--- src/rtl/flag_bank.sv ---
// Status-flag register bank with per-flag load/set/clear
// and a LIFO shadow stack for nested interrupt save/restore.
module flag_bank #(
    parameter int NUM_FLAGS    = 2,
    parameter int SHADOW_DEPTH = 2,
    localparam int CW          = $clog2(SHADOW_DEPTH + 1)
) (
    input  logic                 CLK,
    input  logic                 RST,
    input  logic [NUM_FLAGS-1:0] LD,
    input  logic [NUM_FLAGS-1:0] SET,
    input  logic [NUM_FLAGS-1:0] CLR,
    input  logic [NUM_FLAGS-1:0] IN,
    input  logic                 PUSH,
    input  logic                 POP,
    output logic [NUM_FLAGS-1:0] OUT,
    output logic [CW-1:0]        COUNT,
    output logic                 FULL,
    output logic                 EMPTY,
    output logic                 OVF_ERR,
    output logic                 UNF_ERR
);

    logic [NUM_FLAGS-1:0] out_q, out_d;
    logic [CW-1:0]        count_q, count_d;
    logic                 ovf_q, ovf_d;
    logic                 unf_q, unf_d;
    logic [NUM_FLAGS-1:0] stack_q [SHADOW_DEPTH];
    logic [NUM_FLAGS-1:0] stack_d [SHADOW_DEPTH];

    logic                 full, empty;
    logic                 push_only, pop_only;
    logic                 push_ok, pop_ok;
    logic [NUM_FLAGS-1:0] top;
    logic [NUM_FLAGS-1:0] flag_upd;

    assign full      = (count_q == CW'(SHADOW_DEPTH));
    assign empty     = (count_q == '0);
    assign push_only = PUSH && !POP;
    assign pop_only  = POP && !PUSH;
    assign push_ok   = push_only && !full;
    assign pop_ok    = pop_only && !empty;

    always_comb begin
        top = '0;
        for (int i = 0; i < SHADOW_DEPTH; i++) begin
            if (CW'(i) == count_q - CW'(1)) top = stack_q[i];
        end
    end

    always_comb begin
        flag_upd = out_q;
        for (int i = 0; i < NUM_FLAGS; i++) begin
            if (CLR[i])      flag_upd[i] = 1'b0;
            else if (SET[i]) flag_upd[i] = 1'b1;
            else if (LD[i])  flag_upd[i] = IN[i];
        end
    end

    always_comb begin
        out_d   = pop_ok ? top : flag_upd;
        count_d = count_q;
        ovf_d   = ovf_q;
        unf_d   = unf_q;
        for (int i = 0; i < SHADOW_DEPTH; i++) stack_d[i] = stack_q[i];

        // the saved value is the pre-update flags of this cycle
        if (push_ok) begin
            for (int i = 0; i < SHADOW_DEPTH; i++) begin
                if (CW'(i) == count_q) stack_d[i] = out_q;
            end
            count_d = count_q + CW'(1);
        end
        if (push_only && full) ovf_d = 1'b1;
        if (pop_ok) count_d = count_q - CW'(1);
        if (pop_only && empty) unf_d = 1'b1;
    end

    always_ff @(posedge CLK) begin
        if (RST) begin
            out_q   <= '0;
            count_q <= '0;
            ovf_q   <= 1'b0;
            unf_q   <= 1'b0;
            for (int i = 0; i < SHADOW_DEPTH; i++) stack_q[i] <= '0;
        end else begin
            out_q   <= out_d;
            count_q <= count_d;
            ovf_q   <= ovf_d;
            unf_q   <= unf_d;
            for (int i = 0; i < SHADOW_DEPTH; i++) stack_q[i] <= stack_d[i];
        end
    end

    assign OUT     = out_q;
    assign COUNT   = count_q;
    assign FULL    = full;
    assign EMPTY   = empty;
    assign OVF_ERR = ovf_q;
    assign UNF_ERR = unf_q;

endmodule
--- config.mk ---
export PLATFORM = asap7
export DESIGN_NAME = flag_bank
export DESIGN_NICKNAME = d
export VERILOG_FILES = /design/src/rtl/flag_bank.sv
export SDC_FILE = /design/constraint.sdc
export NUM_CORES = 1
export LEC_CHECK = 0
export ABC_CLOCK_PERIOD_IN_PS = 728
export BUFFER_PORTS_ARGS = -buffer_cell BUFx3_ASAP7_75t_R
export CORE_MARGIN = 1.2
export CORE_UTILIZATION = 40
export CORNER = WC
export DETAILED_ROUTE_END_ITERATION = 10
export PLACE_DENSITY = 0.65
export SLEW_MARGIN = 20
export SYNTH_ARGS = -nofsm -noshare
export SYNTH_HDL_FRONTEND = slang
export SYNTH_SLANG_ARGS = --single-unit
--- constraint.sdc ---
# times in ps, capacitances in fF
create_clock -name CLK -period 728 [get_ports CLK]
set_input_delay 109.2 -clock CLK [delete_from_list [all_inputs] [get_ports CLK]]
set_output_delay 109.2 -clock CLK [all_outputs]
set_load 5 [all_outputs]
==> metrics.csv, run 1 <==
stage;metric;value;unit
outcome;status;finished, final reports clean;
flow_run;max cap viols;0;
routing;routed length on M3;64;um
yosys;largest family of logic cells by synthesized area;simple AND/OR/NAND/NOR gates;
global_route;first-pass GRT wire length;251;um
timing;Setup TNS Final;0;ps
global_route;vias in the first global route;610;
global_route;total global routing overflow;0;
timing;Final WS setup;300;ps
cts;CTS root buf;BUFx2;
routing;drc violations;0;
floorplanning;Die Y;7.07;um
place;IO Port Bufs;19;
power_and_ir_drop;Clk pwr share;32.6;%
yosys;#FFs+latches synth;10;
routing;wire per inst;1.28;um
yosys;Yosys cell types;22;
floorplanning;die area;50.0;um2
floorplanning;# IOs;20;
global_route;largest net degree at the start of global routing;9;
finish;register area;2.92;um2
timing;min Tclk post-route;428;ps
critical_path;RR Startpoint;COUNT[0]$_SDFFE_PP0P_;
floorplanning;chip width;7.07;um
cts;post-CTS sizing;0;
yosys;post-synthesis net count;81;
routing;Avg Vias per Cell;5.41;
routing;First DRT Iteration DRCs;6;
cts;CTS tree;done;
timing;relative slew slack;57.1;%
routing;WL M2;61;um
finish;Area Growth Syn to Fin;20.2;%
finish;Filler cells;118;
cts;hold-fix buffers at CTS;0;
power_and_ir_drop;Pleak;138;nW
power_and_ir_drop;Comb power frac;21.0;%
power_and_ir_drop;Int Power;0.0221;mW
cts;htree depth;1;
finish;Multi-input gate area;4.10;um2
timing;max-slew violation count;0;
cts;clock slew at reported path FFs;33;ps
yosys;Syn Area/Cell;0.127;um2
cts;Max Root-Sink Buffers;2;
timing;Period Utilization, post-route;58.8;%
finish;Nets;97;
critical_path;Crit path largest cell delay;132;ps
floorplanning;Starting Density;44.0;%
yosys;Synth Instances;69;
critical_path;Startpoint Class;flop;
routing;TritonRoute pass-1 iters;2;
critical_path;crit-path cells;INVx6 -> NAND2x1 -> INVx1 -> BUFx3;
timing;final hold vios;0;
routing;drt total wl;149;um
cts;clk sink count;10;
timing;clk_skew;3.45;ps
critical_path;worst-path maximum fanout;6;
timing;WHS;64.5;ps
yosys;adder-cell share of the synthesized area;0;%
place;DP HPWL;121;um
finish;fraction of layout cells with a size suffix above 1;46.4;%
critical_path;crit path launch;COUNT[1]$_SDFFE_PP0P_;
floorplanning;row cnt;16;
finish;# diodes;0;
yosys;total number of yosys warnings;1;
timing;fmax;2.33;GHz
place;Placer Congestion;0.454;
yosys;Simple-Gate Fraction of Synth Area;29.5;%
power_and_ir_drop;PD cells;2930;nW/um2
yosys;XOR/XNOR Fraction of Synth Area;0;%
routing;Routed Antenna Nets;0;
routing;Via Count;628;
power_and_ir_drop;IR drop worst, VDD;0.00113;V
hold_path;HP Start;RST;
power_and_ir_drop;sequential power share;46.4;%
critical_path;WS Path Type;flop to output pin;
routing;DR WL M4;12;um
place;Post-Place Worst Slack;371;ps
cts;Clock Latency Late Sink;59;ps
timing;unrepaired setup endpoints after global routing;false;
cts;cts bufs inserted;3;
yosys;Netlist Area Pre-Place;8.73;um2
yosys;register area share after synthesis;33.4;%
finish;most common cell after layout, fill and taps aside;BUFx3;
power_and_ir_drop;Sw Ratio;27.6;%
global_route;GRT Util Overall;4.00;%
critical_path;critical path endpoint category;output pin;
critical_path;critical path required time;619;ps
floorplanning;core area;19.8;um2
power_and_ir_drop;NetSw;0.00850;mW
timing;actual slew at the worst max-slew pin;137;ps
critical_path;crit path DAT;319;ps
cts;setup repair bufs after CTS;0;
timing;Final setup viols;0;
finish;most frequent cells in the layout;BUFx3, DFFHQNx1, INVx1;
critical_path;slowest stage cell, crit path;DFFHQNx1;
yosys;complex-gate fraction of the synthesized area;17.4;%
finish;Finished Core Util;52.9;%
hold_path;worst min path class;primary input to flop;
state kept, by name (all words and copies together), names as in the netlist:
register  flops
stack_q       4
COUNT         2
OVF_ERR       1
OUT           2
UNF_ERR       1
synth_stat cells:
| library cell | number | area (um2) |
|---|---|---|
| AND2x2 | 6 | 0.525 |
| OA21x2 | 2 | 0.204 |
| NAND2x1 | 6 | 0.525 |
| INVx4 | 1 | 0.0875 |
| INVx6 | 1 | 0.117 |
| INVx1 | 8 | 0.350 |
| AO21x1 | 1 | 0.0875 |
| DFFHQNx1 | 10 | 2.92 |
| BUFx12f | 2 | 0.525 |
| OR4x1 | 3 | 0.306 |
| NOR2x1 | 5 | 0.437 |
| OAI21x1 | 1 | 0.117 |
| OR4x2 | 1 | 0.117 |
| AOI21x1 | 1 | 0.117 |
| AND3x1 | 2 | 0.175 |
| BUFx6f | 2 | 0.292 |
| BUFx3 | 4 | 0.350 |
| AO32x1 | 2 | 0.233 |
| OAI22x1 | 2 | 0.292 |
| OR3x1 | 4 | 0.350 |
| AND2x4 | 1 | 0.146 |
| OA211x2 | 4 | 0.467 |
worst max-delay path: cells and delay by family, from the launching register on:
| family | cells | cell delay, ps |
|---|---|---|
| flip-flops | 1 | 132 |
| buffers and inverters | 3 | 89 |
| AND/OR/NAND/NOR | 1 | 37 |
stage by stage:
stage / cells / area [um2] / total power [mW]
after global routing: 116 / 10.5 / 0.0316
after floorplan: 69 / 8.73 / 0.0201
after CTS: 116 / 10.5 / 0.0309
after global placement: 112 / 10.2 / 0.0212
after detailed placement: 112 / 10.2 / 0.0213
final: 116 / 10.5 / 0.0308
cell families (layout without fill, tap and decap cells):
family,Yosys count,count (layout)
buf+inv,18,33
compound gates,13,13
simple gates,28,28
flops,10,10
metal layers:
| layer | share of wire (%) | global-route usage [%] |
|---|---|---|
| M6 | 0 | 0 |
| M5 | 6.7 | 2.14 |
| M7 | 0 | 0 |
| M2 | 41 | 7.82 |
| M4 | 8.1 | 2.17 |
| M3 | 43 | 7.60 |
cell type report:
class	count	share of cell area [%]
Clock buffer	4	3.19
Inverter	10	5.28
Multi-Input combinational cell	41	39.0
Sequential cell	10	27.8
Tap cell	32	8.89
Timing Repair Buffer	19	15.8
power groups by stage:
| stage | Combinational (mW) | Clock, mW | Sequential, mW |
|---|---|---|---|
| after floorplan | 0.00560 | 0 | 0.0145 |
| after global placement | 0.00648 | 0 | 0.0148 |
| after detailed placement | 0.00649 | 0 | 0.0148 |
| after CTS | 0.00651 | 0.0100 | 0.0143 |
| after global routing | 0.00680 | 0.0105 | 0.0143 |
| final | 0.00646 | 0.0100 | 0.0143 |
worst paths after layout:
kind,to,slack [ps],cells after the start
worst max-delay path,FULL,300,4
worst min-delay path,COUNT[0]$_SDFFE_PP0P_,64,2
worst max register to register,stack_q[0][1]$_SDFFE_PP0P_,398,4
worst min register to register,OVF_ERR$_SDFFE_PP0P_,102,2
Note: power is estimated with default switching activity, not from simulation.
==> inputs of run 2 (changes only) <==
--- a/config.mk
+++ b/config.mk
@@ -5,13 +5,14 @@
 export SDC_FILE = /design/constraint.sdc
 export NUM_CORES = 1
 export LEC_CHECK = 0
-export ABC_CLOCK_PERIOD_IN_PS = 728
+export ABC_AREA = 1
+export ABC_CLOCK_PERIOD_IN_PS = 350
 export BUFFER_PORTS_ARGS = -buffer_cell BUFx3_ASAP7_75t_R
 export CORE_MARGIN = 1.2
 export CORE_UTILIZATION = 40
 export CORNER = WC
 export DETAILED_ROUTE_END_ITERATION = 10
-export PLACE_DENSITY = 0.65
+export PLACE_DENSITY = 0.67
 export SLEW_MARGIN = 20
 export SYNTH_ARGS = -nofsm -noshare
 export SYNTH_HDL_FRONTEND = slang
==> constraint.sdc (replaced) <==
# times in ps, capacitances in fF
create_clock -name CLK -period 350 [get_ports CLK]
set_input_delay 52.5 -clock CLK [delete_from_list [all_inputs] [get_ports CLK]]
set_output_delay 52.5 -clock CLK [all_outputs]
set_load 5 [all_outputs]
==> run 2 against run 1 <==
Effect of this change: final area grew 13%; clock skew is essentially flat; first-iteration DRC count grew to 4.2 times the previous value; power grew 100%; synthesized cell count grew 7.2%; wire length grew 5.4%; clock power grew 53%; setup slack lost 290 ps; area after synthesis grew 2.8%; sequential power grew 110%.
==> metrics.csv, run 2 <==
stage;metric;value;unit
outcome;status;finished, final reports clean;
finish;# diodes;0;
global_route;largest net degree at the start of global routing;8;
critical_path;critical path endpoint category;output pin;
cts;Clock Latency Late Sink;57;ps
finish;Nets;111;
timing;Period Utilization, post-route;96.9;%
global_route;total global routing overflow;0;
power_and_ir_drop;IR drop worst, VDD;0.00187;V
finish;Filler cells;120;
timing;Final setup viols;0;
hold_path;Hold Path Depth;2;
global_route;GR Layer Usage M2;9.91;%
global_route;Top Usage Layer GRT;M2;
yosys;#FFs+latches synth;10;
power_and_ir_drop;NetSw;0.0203;mW
global_route;vias in the first global route;607;
yosys;ys async rst share;0;%
cts;CTS tree;done;
power_and_ir_drop;PD cells;5270;nW/um2
yosys;Syn Area/Cell;0.121;um2
routing;Avg Vias per Cell;5.14;
finish;most frequent cells in the layout;BUFx3, AOI21x1, DFFHQNx1;
power_and_ir_drop;Int Power;0.0422;mW
finish;most common cell after layout, fill and taps aside;BUFx3;
power_and_ir_drop;sequential power share;47.4;%
critical_path;Startpoint Class;flop;
cts;CTS root buf;BUFx2;
critical_path;crit-path cells;NAND2x2 -> INVx2 -> BUFx3;
yosys;total number of yosys warnings;1;
yosys;post-synthesis net count;86;
critical_path;Reg-to-Reg End;OUT[1]$_SDFFE_PP0P_;
critical_path;slowest stage cell, crit path;DFFHQNx2;
power_and_ir_drop;Clk pwr share;24.5;%
routing;Via Count;663;
yosys;register area share after synthesis;32.5;%
finish;max reg flops;4;
critical_path;crit path DAT;287;ps
global_route;first-pass GRT wire length;267;um
place;dpl cell area;11.5;um2
cts;hold-fix buffers at CTS;0;
yosys;most frequent cells after synthesis;AOI21x1, DFFHQNx1, INVx1, NOR2x1, AO21x1;
place;Post-Place Worst Slack;55.4;ps
critical_path;FF-to-FF path depth;6;
finish;fraction of layout cells with a size suffix above 1;40.2;%
timing;Setup TNS Final;0;ps
floorplanning;Starting Density;44.8;%
global_route;M4 Track Usage GR;2.56;%
floorplanning;Die Y;7.14;um
finish;Reg with most FFs;stack_q;
place;DP HPWL;132;um
timing;WHS;13.5;ps
timing;Final WS setup;10.8;ps
place;IO Port Bufs;19;
cts;clock slew at reported path FFs;28;ps
timing;min Tclk post-route;339;ps
critical_path;worst-path maximum fanout;4;
flow_run;max cap viols;0;
routing;TritonRoute pass-1 iters;2;
cts;clk sink count;10;
global_route;grt M3 use;6.42;%
critical_path;critical path required time;298;ps
cts;htree depth;1;
routing;wire per inst;1.22;um
timing;fmax;2.95;GHz
timing;clk_skew;3.46;ps
hold_path;HP Start;RST;
floorplanning;core area;20.1;um2
timing;final hold vios;0;
yosys;Yosys cell types;17;
yosys;Netlist Area Pre-Place;8.98;um2
critical_path;Crit path largest cell delay;126;ps
critical_path;WS Path Type;flop to output pin;
yosys;Synth top area share;32.5;%
cts;Max Root-Sink Buffers;2;
hold_path;Min-Delay Endpoint;COUNT[1]$_SDFFE_PP0P_;
finish;Finished Cell Area;11.9;um2
routing;Routed Antenna Nets;0;
yosys;dominant cells by area after synthesis;DFFHQNx1, AOI21x1, NOR2x1, AO21x1, NAND2x2;
timing;max-slew violation count;0;
routing;drc violations;0;
power_and_ir_drop;Comb power frac;28.1;%
yosys;Synth area leader;DFFHQNx1;
global_route;GRT Util Overall;4.16;%
power_and_ir_drop;Sw Ratio;32.4;%
timing;actual slew at the worst max-slew pin;109;ps
floorplanning;# IOs;20;
routing;First DRT Iteration DRCs;25;
finish;Area Growth Syn to Fin;32.3;%
power_and_ir_drop;Pleak;152;nW
floorplanning;chip width;7.14;um
cts;cts bufs inserted;3;
place;Placer Congestion;0.473;
critical_path;RR Startpoint;COUNT[1]$_SDFFE_PP0P_;
yosys;Synth Instances;74;
timing;unrepaired setup endpoints after global routing;false;
hold_path;worst min path class;primary input to flop;
timing;relative slew slack;66.1;%
floorplanning;die area;51.0;um2
routing;drt total wl;157;um
yosys;Top FF cell, synth;DFFHQNx1;
critical_path;Worst R2R Setup Slack;43;ps
floorplanning;row cnt;16;
-- run 2: cell types whose count changed after synthesis, moves of 3 or more --
cell,change
INVx2,+5
AO21x1,+6
OAI21x1,+4
NOR2x1,+3
AND2x2,-5
NAND2x2,+4
BUFx3,-4
OR4x1,-3
AOI21x1,+9
OA211x2,-4
-- run 2: cell families after synthesis --
kind of cell           synth area share (%)
AND/OR/NAND/NOR                        30.0
flip-flops                             32.5
AO/OA/AOI/OAI                          26.3
buffers and inverters                  11.2
-- run 2: final cells by class --
type | instances | area, um2 | area share, %
multi-input combinational | 47 | 5.06 | 42.6
sequential | 10 | 2.93 | 24.7
timing repair buffer | 21 | 1.81 | 15.2
inverter | 16 | 0.933 | 7.85
tap | 32 | 0.933 | 7.85
clock buffer | 3 | 0.219 | 1.84
-- run 2: power by group through the flow --
stage | Clock, mW | Sequential, mW | Combinational (mW)
floorplan | 0 | 0.0305 | 0.0119
global placement | 0 | 0.0306 | 0.0174
detailed placement | 0 | 0.0306 | 0.0173
CTS | 0.0154 | 0.0297 | 0.0174
global route | 0.0167 | 0.0297 | 0.0185
finish | 0.0153 | 0.0297 | 0.0176
-- run 2: worst max-delay path: cells and delay by family, from the launching register on --
| kind | cells | cell delay, ps |
|---|---|---|
| buf+inv | 2 | 61 |
| flops | 1 | 126 |
| simple gates | 1 | 40 |
-- run 2: repair_timing --
action	in CTS	in global routing
pin swaps	0	1
setup endpoints to repair	2	2
gates cloned	0	0
resized for setup	1	0
setup buffers	0	2
-- run 2: metal layers --
| metal | up-vias | wire (um) |
|---|---|---|
| M1 | 280 | - |
| M4 | 13 | 14 |
| M3 | 31 | 63 |
| M2 | 339 | 68 |
| M5 | 0 | 10 |
| M6 | 0 | 0 |
| M7 | - | 0 |
-- run 2: metrics by stage --
step / instances / util, % / total power [mW]
after detailed placement: 124 / 57.3 / 0.0479
after global routing: 129 / 59.2 / 0.0649
after CTS: 127 / 58.5 / 0.0625
after global placement: 124 / 57.3 / 0.0480
final: 129 / 59.2 / 0.0626
after floorplan: 74 / - / 0.0424
-- run 2: worst max path at each step --
stage,start,to,cells past startpoint
after floorplan,COUNT[1]$_SDFFE_PP0P_,OVF_ERR$_SDFFE_PP0P_,5
after global placement,COUNT[1]$_SDFFE_PP0P_,FULL,4
after detailed placement,COUNT[1]$_SDFFE_PP0P_,FULL,4
after CTS,COUNT[1]$_SDFFE_PP0P_,EMPTY,3
after global routing,COUNT[1]$_SDFFE_PP0P_,EMPTY,3
final,COUNT[1]$_SDFFE_PP0P_,EMPTY,3
